--- src/rtl/code_loader_pkg.sv ---
// code_loader_pkg: shared code-memory geometry and loader state encoding.
package code_loader_pkg;

    localparam int ADDR_W_DEF = 6;
    localparam int DATA_W_DEF = 16;
    localparam int DEPTH_DEF  = 2 ** ADDR_W_DEF;

    localparam logic [2:0] ST_IDLE   = 3'd0;
    localparam logic [2:0] ST_LOAD   = 3'd1;
    localparam logic [2:0] ST_VERIFY = 3'd2;
    localparam logic [2:0] ST_CHECK  = 3'd3;
    localparam logic [2:0] ST_RUN    = 3'd4;
    localparam logic [2:0] ST_ERR    = 3'd5;

    typedef enum logic [2:0] {
        IDLE   = ST_IDLE,
        LOAD   = ST_LOAD,
        VERIFY = ST_VERIFY,
        CHECK  = ST_CHECK,
        RUN    = ST_RUN,
        ERR    = ST_ERR
    } state_t;

endpackage

--- src/rtl/code_loader_word_checksum.sv ---
// word_checksum: registered modular additive checksum with synchronous clear.
module word_checksum #(
    parameter int DATA_W = 16
) (
    input  logic              i_clock,
    input  logic              i_reset,
    input  logic              i_clear,
    input  logic              i_add_en,
    input  logic [DATA_W-1:0] i_data,
    output logic [DATA_W-1:0] o_sum
);

    logic [DATA_W-1:0] r_sum;

    always_ff @(posedge i_clock) begin
        if (i_reset || i_clear)
            r_sum <= '0;
        else if (i_add_en)
            r_sum <= r_sum + i_data;
    end

    assign o_sum = r_sum;

endmodule

--- src/rtl/code_loader.sv ---
// code_loader: streams a program into code memory, verifies its checksum, then releases the CPU.
import code_loader_pkg::*;

module code_loader #(
    parameter int ADDR_W = ADDR_W_DEF,
    parameter int DATA_W = DATA_W_DEF,
    parameter int DEPTH  = 2 ** ADDR_W
) (
    input  logic              i_clock,
    input  logic              i_reset,
    input  logic              i_start,
    input  logic [ADDR_W:0]   i_len,
    input  logic [DATA_W-1:0] i_expected_sum,
    input  logic [DATA_W-1:0] i_in_data,
    input  logic              i_in_valid,
    output logic              o_in_ready,
    output logic [ADDR_W-1:0] o_mem_write_select,
    output logic [DATA_W-1:0] o_mem_inp,
    output logic              o_mem_write_en,
    output logic [ADDR_W-1:0] o_mem_read_select,
    input  logic [DATA_W-1:0] i_mem_instruction,
    input  logic [ADDR_W-1:0] i_cpu_pc,
    output logic              o_cpu_halt,
    output logic              o_busy,
    output logic              o_done,
    output logic              o_error
);

    localparam int LEN_W = ADDR_W + 1;

    state_t            r_state, w_next;
    logic [ADDR_W-1:0] r_wr_addr, r_rd_addr;
    logic [LEN_W-1:0]  r_len;
    logic [DATA_W-1:0] r_exp_sum, w_sum;
    logic              w_accept, w_len_bad, w_load_go, w_xfer, w_wr_last, w_rd_last;

    assign w_accept  = i_start && (r_state == IDLE || r_state == RUN || r_state == ERR);
    assign w_len_bad = (i_len == '0) || (i_len > LEN_W'(DEPTH));
    assign w_load_go = w_accept && !w_len_bad;
    assign w_xfer    = (r_state == LOAD) && i_in_valid;
    // Last-address compares are done at LEN_W so len==DEPTH needs no wrap handling.
    assign w_wr_last = {1'b0, r_wr_addr} == r_len - LEN_W'(1);
    assign w_rd_last = {1'b0, r_rd_addr} == r_len - LEN_W'(1);

    always_comb begin
        w_next = r_state;
        case (r_state)
            IDLE, RUN, ERR: if (i_start) w_next = w_len_bad ? ERR : LOAD;
            LOAD:           if (w_xfer && w_wr_last) w_next = VERIFY;
            VERIFY:         if (w_rd_last) w_next = CHECK;
            CHECK:          w_next = (w_sum == r_exp_sum) ? RUN : ERR;
            default:        w_next = IDLE;
        endcase
    end

    always_ff @(posedge i_clock) begin
        if (i_reset) begin
            r_state   <= IDLE;
            r_wr_addr <= '0;
            r_rd_addr <= '0;
            r_len     <= '0;
            r_exp_sum <= '0;
        end else begin
            r_state <= w_next;
            if (w_load_go) begin
                r_len     <= i_len;
                r_exp_sum <= i_expected_sum;
                r_wr_addr <= '0;
                r_rd_addr <= '0;
            end else begin
                if (w_xfer) r_wr_addr <= r_wr_addr + ADDR_W'(1);
                if (r_state == VERIFY) r_rd_addr <= r_rd_addr + ADDR_W'(1);
            end
        end
    end

    word_checksum #(.DATA_W(DATA_W)) u_sum (
        .i_clock (i_clock),
        .i_reset (i_reset),
        .i_clear (w_load_go),
        .i_add_en(r_state == VERIFY),
        .i_data  (i_mem_instruction),
        .o_sum   (w_sum)
    );

    assign o_in_ready         = (r_state == LOAD);
    assign o_mem_write_en     = w_xfer;
    assign o_mem_write_select = r_wr_addr;
    assign o_mem_inp          = i_in_data;
    assign o_mem_read_select  = (r_state == VERIFY) ? r_rd_addr : i_cpu_pc;
    assign o_cpu_halt         = (r_state != RUN);
    assign o_busy             = (r_state == LOAD) || (r_state == VERIFY) || (r_state == CHECK);
    assign o_done             = (r_state == RUN);
    assign o_error            = (r_state == ERR);

endmodule

--- config.mk ---
export PLATFORM = asap7
export DESIGN_NAME = code_loader
export DESIGN_NICKNAME = d
export VERILOG_FILES = /design/src/rtl/code_loader_pkg.sv /design/src/rtl/code_loader_word_checksum.sv /design/src/rtl/code_loader.sv
export SDC_FILE = /design/constraint.sdc
export NUM_CORES = 1
export LEC_CHECK = 0
export BUFFER_PORTS_ARGS = -buffer_cell BUFx2_ASAP7_75t_R
export CELL_PAD_IN_SITES_DETAIL_PLACEMENT = 0
export CELL_PAD_IN_SITES_GLOBAL_PLACEMENT = 1
export CORE_UTILIZATION = 43
export CORNER = TC
export CTS_CLUSTER_DIAMETER = 30
export CTS_CLUSTER_SIZE = 28
export DETAILED_ROUTE_END_ITERATION = 7
export HOLD_SLACK_MARGIN = 3.0
export PLACE_DENSITY_LB_ADDON = 0.1
export SYNTH_ARGS = -nofsm -noshare
export SYNTH_HDL_FRONTEND = slang
export SYNTH_HIERARCHICAL = 1
export SYNTH_MINIMUM_KEEP_SIZE = 0
export SYNTH_SLANG_ARGS = --single-unit
--- constraint.sdc ---
# times in ps, capacitances in fF
create_clock -name i_clock -period 400 [get_ports i_clock]
set_input_delay 20 -clock i_clock [delete_from_list [all_inputs] [get_ports i_clock]]
set_output_delay 20 -clock i_clock [all_outputs]
set_load 2 [all_outputs]
# ---- Word-level counts from Yosys, hierarchy flattened
# Cells that the tools add are included.
# W data, S select, Z words.
dict set report word_totals {
  ff_bits 54
  input_bits 65
  output_inout_bits 34
  elab_cells 46
}
dict set report classes {
  add_sub_neg 4
  n_lt_le_gt_ge 1
  eq_ne 12
  n_mux 7
  n_reduce_logical 16
}
# cell count
set ops {}
lappend ops {{$add A16 B16 Y16} 1}
lappend ops {{$eq A16 B16 Y1} 1}
lappend ops {{$eq A6 B7 Y1} 2}
lappend ops {{$add A6 B1 Y6 const B} 2}
lappend ops {{$mux W3} 4}
lappend ops {{$pmux W3 S4} 1}
lappend ops {{$gt A7 B7 Y1 const B} 1}
lappend ops {{$logic_not A7 Y1} 1}
lappend ops {{$sub A7 B1 Y7 const B} 1}
lappend ops {{$eq A3 B2 Y1 const B} 2}
lappend ops {{$eq A3 B3 Y1 const B} 2}
lappend ops {{$logic_or A1 B1 Y1} 6}
lappend ops {{$mux W6} 1}
lappend ops {{$logic_and A1 B1 Y1} 4}
lappend ops {{$ne A2 B2 Y1 const B} 2}
lappend ops {{$eq A3 B1 Y1 const B} 1}
lappend ops {{$logic_not A3 Y1} 1}
lappend ops {{$ne A3 B3 Y1 const B} 1}
lappend ops {{$reduce_and A3 Y1} 1}
lappend ops {{$reduce_or A3 Y1} 1}
lappend ops {{$ne A2 B1 Y1 const B} 1}
lappend ops {{$reduce_or A2 Y1} 1}
lappend ops {{$logic_not A1 Y1} 1}
lappend ops {{$mux W1} 1}

# ---- Longest topological paths before layout
# Gate-level depths: netlist of the first run.
dict set report logic_depth {
  word_depth 6
  depth_mapped 12
}

# ---- Modules after synthesis
# The synthesis of the first run kept the hierarchy.
# module n_inst cells_per_inst area_per_inst_um2 seq_area_each_um2
set by_module_without_submodules {}
lappend by_module_without_submodules {code_loader 1 268 34.307 11.081}
lappend by_module_without_submodules {word_checksum 1 214 24.976 4.666}

# ---- Worst setup path after synthesis of the first run
# No wires, ideal clock.
dict set report synth_timing {
  path_type {register to register}
  from {register r_state[0]}
  to {register u_sum.r_sum[13], in the netlist u_sum/o_sum[13]}
  setup_time_ps 6.9
  t_arrival_ps 361.8
  required_time_ps 393.1
  setup_slack_ps 31.3
  stages_incl_launch_ff 13
  n_path_buf 2
  cell_sequence {DFFHQNx1 -> INVx1 -> NAND2x1 -> AND3x1 -> NAND2x1 -> BUFx3 -> BUFx2 -> INVx1 -> NOR2x1 -> AND4x1 -> OA21x2 -> AO21x1 -> OR4x1}
}
dict set report synth_via {
  elab_chain_cells 6
}
# item line
set synth_rtl {}
lappend synth_rtl {{start, declared} code_loader.sv:31} ;# state_t r_state, w_next;
lappend synth_rtl {{start signal, assigned} code_loader.sv:64} ;# r_state <= w_next;
lappend synth_rtl {{$eq A3 B3 Y1 / $logic_not A3 Y1 (equally long branches)} code_loader.sv:37} ;# assign w_accept = i_start && (r_state == IDLE || r_state == RUN || r_state == ERR);
lappend synth_rtl {{$logic_or A1 B1 Y1} code_loader.sv:37}
lappend synth_rtl {{$logic_or A1 B1 Y1 *} code_loader.sv:37}
lappend synth_rtl {{$logic_and A1 B1 Y1 *} code_loader.sv:37}
lappend synth_rtl {{$logic_and A1 B1 Y1 *} code_loader.sv:39} ;# assign w_load_go = w_accept && !w_len_bad;
lappend synth_rtl {{via w_load_go} code_loader.sv:35} ;# logic w_accept, w_len_bad, w_load_go, w_xfer, w_wr_last, w_rd_last;
lappend synth_rtl {{$logic_or A1 B1 Y1 *} code_loader_word_checksum.sv:16} ;# if (i_reset || i_clear)
lappend synth_rtl {{end signal, assigned} code_loader_word_checksum.sv:19} ;# r_sum <= r_sum + i_data;
lappend synth_rtl {{end, declared} code_loader_word_checksum.sv:13} ;# logic [DATA_W-1:0] r_sum;
# Mark *: on every way through the listed nets, which the timed path passes. The rest lies on a longest branch.
# A chain may end at the register's enable or synchronous reset.

# ---- Worst setup path in the final report of the first run
dict set report layout_timing {
  from {register u_sum.r_sum[0], in the netlist u_sum/o_sum[0]}
  to {register u_sum.r_sum[14], in the netlist u_sum/o_sum[14]}
}
dict set report layout_via {
  elab_chain_cells 1
}
# item line
set layout_rtl {}
lappend layout_rtl {{$add A16 B16 Y16} code_loader_word_checksum.sv:19}
# No other way between the ends.

==> run summary, run 1 <==
### Routing
• initial detailed-routing violation count: 112
• Avg Vias per Cell: 6.80
• drt first pass iters: 4
• post-detailed-route wirelength per cell: 1.87 µm
• wire length reported by the detailed router: 1240 µm
• Antenna Nets Post-Route: 0
• DRC violation count after routing: 0
• detailed-route via count: 4491

### STA
• final worst-path setup slack: 31.6 ps
• max-slew headroom at the worst pin: 0.685
• worst hold slack: 6.44 ps
• Least-Margin Pin Slew: 101 ps
• Fmax achieved: 2710 MHz
• number of endpoints failing setup at the final stage: 0
• time the final worst path needs with I/O delays and setup: 368 ps
• clock skew after layout: 5.65 ps
• setup TNS after final layout: 0 ps
• RSZ-0062 raised after global routing: no
• final hold viol count: 0
• share of the cycle needed by the critical path after routing: 0.921
• Slew Limit Fails: 0

### Die
• DIE WIDTH: 13.7 µm
• Floorplan Core Area: 135 µm²
• total number of placement rows: 43
• Starting Density: 0.438
• I/O pin cnt: 99
• Die H: 13.7 µm
• floorplan die area: 189 µm²

### Worst setup path
• cell-by-cell trace of the critical path: INVx1 > AND2x2 > FAx1 > MAJx2 > OA221x2 > OA31x2 > OA211x2 > OR4x1 > AND4x1 > AO21x1
• WP data arrival: 435 ps
• required time of the critical path: 466 ps
• Worst setup EP type: register
• standard cell with the maximum stage delay on the critical path: DFFHQNx1
• top fanout value on the critical path: 4
• combined buffer and inverter count along the critical path: 1
• type of element launching the critical path: register
• critical path's top delay family: compound AO/OA/AOI/OAI gates
• peak per-stage delay on the critical path: 63 ps
• critical setup path kind: reg -> reg

### Placement
• pre-CTS WS: 30.7 ps
• GPL Wtd Cong: 0.538
• Port Buffers: 66
• detailed placement HPWL: 959 µm
• cell total after placement: 601

### Logic synthesis
• main combinational cell family by area after synthesis: simple AND/OR/NAND/NOR gates
• synth cell count leaders: DFFHQNx1 (54), NAND2x1 (52), XNOR2x2 (42)
• dominant register cell in the synthesized netlist: DFFHQNx1
• biggest area consumer among synthesized cells: DFFHQNx1
• share of the synthesized area in the top cell type: 0.266
• synthesized area per cell: 0.123 µm²
• Post-Synthesis Net Count: 548
• count of synthesis-stage warnings from yosys: 33
• post-synthesis cell area: 59.3 µm²
• most frequently used cell type in the post-synthesis netlist: DFFHQNx1
• post-synthesis share of cell area spent on and, or, nand and nor gates: 0.263
• number of cells produced by synthesis: 482
• parity-gate share of the synthesized area counting xor and xnor cells: 0.145
• share of the yosys chip area belonging to registers: 0.266
• flip-flop and latch count after synthesis: 54
• arithmetic-cell share of the synthesized area counting full adders, half adders and majority gates: 0.0145
• share of synthesized registers carrying an async set or reset: 0
• Compound-Gate Fraction of Synth Area: 0.215
• dominant cells by area after synthesis: DFFHQNx1 (27%), XNOR2x2 (11%), NAND2x1 (7.7%)
• Distinct cells, synth: 46

### Layout
• proportion of layout cells with a drive suffix above 1: 0.481
• total area of multi-input combinational cells: 37.8 µm²
• Total Nets Final: 639
• fin cells: 660
• sequential cell area in the final layout: 15.7 µm²
• end-of-flow core utilization: 0.505
• Fillers: 727
• Diodes inserted: 0
• area grow syn2layout: 15.5%

### Global route
• aggregate global routing overflow: 0
• overall routing resource usage: 0.0798
• largest net degree at the start of global routing: 47
• vias in the first global route: 4148
• global-route wire length before repair: 1960 µm

### CTS
• clk sink count: 54
• TritonCTS clock tree: done
• CTS Root Buffer Type: BUFx4
• clock-pin transition on the worst setup and hold timing paths: 34 ps
• cts repair resizes: 0
• number of buffers added to fix hold violations after cts: 51
• Post-CTS Setup Repair Bufs: 0
• number of buffers between clock root and the deepest sink: 2
• CTS H-Tree Depth: 2
• TritonCTS buffer count: 5
• insertion delay to the later sink of the worst-skew pair: 64 ps

### Power and ir drop
• leakage power figure: 0.0612 µW
• power per unit of standard cell area: 9530 mW/mm²
• peak ir drop on the vdd network: 3.35 mV

### Worst hold path
• path type of the worst min-delay path: in -> reg

### Run
• total of max-cap violations: 0

### Outcome
• run status: complete, no violations

tightest hold or removal path: cells and delay by family:
family / cells / cell delay, ps
simple gates: 3 / 36
buf+inv: 1 / 16
compound gates: 1 / 15
layout make-up:
cell class,instances,area share
multi-input cells,338,0.552
flip-flops and latches,54,0.230
repair buffers,124,0.134
well taps,86,0.0366
inverters,50,0.0345
clock buffers,5,0.00745
clock inverters,3,0.00511
flip-flops by register name, indices dropped and copies added (netlist names):
| signal | count |
|---|---|
| r_rd_addr | 6 |
| r_exp_sum | 16 |
| r_state | 3 |
| u_sum/o_sum | 16 |
| r_len | 7 |
| o_mem_write_select | 6 |
report_power, final:
part,total (µW),switching (µW),internal (µW)
Clock,90.7,62.0,28.6
Combinational,328,155,173
Sequential,235,33.5,201
Total,653,250,403
logic make-up (layout without fill, tap and decap cells):
group	after synthesis	count (layout)
simple gates	170	170
compound gates	109	109
buf+inv	90	182
flops	54	54
xor+xnor	53	53
fa+ha+maj	6	6
per-stage QoR:
stage / area [µm²] / power [µW]
floorplan: 59.3 / 527
global placement: 63.9 / 560
detailed placement: 63.9 / 561
CTS: 68.5 / 657
global route: 68.5 / 679
finish: 68.5 / 653
layout by cell type (no fill, tap or decap), types with 8 or more instances in the layout:
master,netlist,layout
OA211x2,34,34
OA21x2,11,11
NOR2x1,13,13
AND2x2,20,20
OR2x2,8,8
OR4x1,12,12
NAND2x1,52,52
AND3x1,30,30
INVx1,41,41
OR3x1,16,16
OAI21x1,12,12
DFFHQNx1,54,54
AOI21x1,12,12
BUFx2,31,117
XNOR2x2,42,42
AO21x1,21,21
layer usage:
layer	share of wire	track usage	wire length, µm	vias up
M7	0	0	0	-
M6	0	0	0	0
M5	0.044	0.0313	55	0
M4	0.078	0.0227	96	78
M3	0.45	0.149	562	200
M2	0.42	0.188	522	2400
M1	-	-	-	1813
path summary, 6_finish.rpt:
path | from | cells after the start | slack [ps] | endpoint
max | u_sum/o_sum[0] | 10 | 32 | u_sum/o_sum[14]
min | i_mem_instruction[15] | 5 | 6 | u_sum/o_sum[15]
max reg2reg | u_sum/o_sum[0] | 10 | 32 | u_sum/o_sum[14]
min reg2reg | r_state[0] | 2 | 72 | r_state[0]
(Power assumes the default switching activity.)
==> run 2: changes to the inputs <==
- PLACE_DENSITY: unset -> 0.94
- PLACE_DENSITY_LB_ADDON: 0.1 -> unset
==> run summary, run 2 (synthesized netlist as in run 1, its figures left out) <==
### STA
• max-slew headroom at the worst pin: 0.498, -0.187
• worst hold slack: 5.78 ps, -0.660 ps
• setup TNS after final layout: 0 ps, unchanged
• Slew Limit Fails: 0, unchanged
• final worst-path setup slack: 31.5 ps, -0.0485 ps
• final hold viol count: 0, unchanged
• Least-Margin Pin Slew: 161 ps, +59.8 ps
• time the final worst path needs with I/O delays and setup: 368 ps, +0.0485 ps
• number of endpoints failing setup at the final stage: 0, unchanged
• RSZ-0062 raised after global routing: no
• clock skew after layout: 4.58 ps, -1.07 ps
• Fmax achieved: 2710 MHz, about the same
• share of the cycle needed by the critical path after routing: 0.921, about the same

### CTS
• clk sink count: 54, unchanged
• cts repair resizes: 0, unchanged
• CTS H-Tree Depth: 2, unchanged
• clock-pin transition on the worst setup and hold timing paths: 30 ps, -3 ps
• Post-CTS Setup Repair Bufs: 0, unchanged
• number of buffers between clock root and the deepest sink: 2, unchanged
• TritonCTS buffer count: 5, unchanged
• number of buffers added to fix hold violations after cts: 34, -33%
• insertion delay to the later sink of the worst-skew pair: 61 ps, -3 ps
• TritonCTS clock tree: done
• CTS Root Buffer Type: BUFx4

### Power and ir drop
• fraction of power consumed by combinational cells: 0.498, -0.004
• proportion of power drawn by the clock network: 0.135, -0.004
• net switching fraction of the power: 0.376, -0.00683
• share of total power in sequential cells: 0.367, +0.008
• leakage power figure: 0.0603 µW, -1.5%
• Switching Power: 243 µW, -2.9%
• peak ir drop on the vdd network: 2.92 mV, -13%
• internal power: 402 µW, about the same
• power per unit of standard cell area: 9500 mW/mm², -0.39%

### Routing
• Avg Vias per Cell: 6.81, about the same
• routed length on M4: 97 µm, +1.0%
• wire length reported by the detailed router: 1150 µm, -7.0%
• Routed M3 length: 563 µm, +0.18%
• initial detailed-routing violation count: 125, +12%
• Antenna Nets Post-Route: 0, unchanged
• detailed-route via count: 4440, -1.1%
• DRC violation count after routing: 0, unchanged
• drt first pass iters: 3, -1
• Routed M2 length: 443 µm, -15%
• post-detailed-route wirelength per cell: 1.76 µm, -5.8%

### Die
• Floorplan Core Area: 135 µm², unchanged
• total number of placement rows: 43, unchanged
• Starting Density: 0.438, unchanged
• floorplan die area: 189 µm², unchanged
• Die H: 13.7 µm, unchanged
• DIE WIDTH: 13.7 µm, unchanged
• I/O pin cnt: 99, unchanged

### Worst setup path
• standard cell with the maximum stage delay on the critical path: DFFHQNx1
• combined buffer and inverter count along the critical path: 1, unchanged
• cell-by-cell trace of the critical path: INVx1 > AND2x2 > FAx1 > MAJx2 > OA221x2 > OA31x2 > OA211x2 > OR4x1 > AND4x1 > AO21x1
• Worst setup EP type: register
• required time of the critical path: 461 ps, -5 ps
• critical path's top delay family: compound AO/OA/AOI/OAI gates
• type of element launching the critical path: register
• top fanout value on the critical path: 4, unchanged
• WP data arrival: 430 ps, -5 ps
• peak per-stage delay on the critical path: 61 ps, -2 ps
• critical setup path kind: reg -> reg

### Placement
• GPL Wtd Cong: 0.555, +3.1%
• pre-CTS WS: 33.5 ps, +2.81 ps
• cell total after placement: 599, -0.33%
• Port Buffers: 66, unchanged
• detailed placement HPWL: 890 µm, -7.1%

### Run
• total of max-cap violations: 0, unchanged

### Outcome
• run status: complete, no violations

### Global route
• vias in the first global route: 4171, +0.55%
• overall routing resource usage: 0.0738, -0.00595
• aggregate global routing overflow: 0, unchanged
• largest net degree at the start of global routing: 47, unchanged
• global-route wire length before repair: 1850 µm, -5.5%

### Layout
• proportion of layout cells with a drive suffix above 1: 0.473, -0.00734
• Diodes inserted: 0, unchanged
• fin cells: 652, -1.2%
• Total Nets Final: 631, -1.3%
• Fillers: 690, -5.1%
• end-of-flow core utilization: 0.502, -0.00377
• area grow syn2layout: 14.6%
• leading cell types in the layout, fill and taps excluded: BUFx2 (111), DFFHQNx1 (54), NAND2x1 (52)
• most common cell after layout, fill and taps aside: BUFx2

### Worst hold path
• path type of the worst min-delay path: in -> reg

==> run 2: cell count changes in the layout (fill, tap and decap cells not counted), sizes merged <==
| cell | before | now |
|---|---|---|
| CKINVDC | 0 | 1 |
| BUF | 129 | 122 |
| INV | 53 | 51 |
==> run 2: path summary, 6_finish.rpt <==
| path | from | end | slack, ps | cells past startpoint |
|---|---|---|---|---|
| setup / recovery | u_sum/o_sum[0] | u_sum/o_sum[14] | 32 | 10 |
| hold / removal | i_expected_sum[11] | r_exp_sum[11] | 6 | 3 |
| setup reg to reg | u_sum/o_sum[0] | u_sum/o_sum[14] | 32 | 10 |
| hold reg to reg | r_state[0] | r_state[0] | 73 | 2 |
==> run 2: per-layer routing <==
metal / global-route usage / vias to the layer above / part of all wire
M7: 0 / - / 0
M6: 0.00132 / 0 / 0
M5: 0.0254 / 8 / 0.039
M4: 0.0233 / 54 / 0.084
M3: 0.147 / 235 / 0.49
M2: 0.163 / 2347 / 0.39
M1: - / 1796 / -
==> run 2: final cells by class <==
class | instances | area [µm²] | share of cell area
Clock buffer | 6 | 0.627 | 0.00923
Timing Repair Buffer | 116 | 8.53 | 0.126
Multi-Input combinational cell | 338 | 37.8 | 0.556
Clock inverter | 2 | 0.394 | 0.00579
Sequential cell | 54 | 15.7 | 0.232
Tap cell | 86 | 2.51 | 0.0369
Inverter | 50 | 2.36 | 0.0348
==> run 2: power groups by stage <==
stage,sequential (µW),combinational [µW],clock (µW)
finish,237,321,86.8
global route,240,336,91.9
CTS,237,319,87.6
detailed placement,244,313,0
global placement,243,309,0
floorplan,230,297,0
==> run 2: stage by stage <==
| step | instance area [µm²] | power (µW) |
|---|---|---|
| 5_1_grt | 67.9 | 667 |
| 6_report | 67.9 | 645 |
| 3_3_place_gp | 63.6 | 552 |
| 3_5_place_dp | 63.6 | 557 |
| 2_1_floorplan | 59.3 | 527 |
| 4_1_cts | 67.1 | 644 |
==> run 2: worst reg2reg max path: cells and delay by family (launching register included) <==
family | cells | stage delay, ps
compound gates | 4 | 128
simple gates | 3 | 93
fa+ha+maj | 2 | 63
flops | 1 | 61
buf+inv | 1 | 25
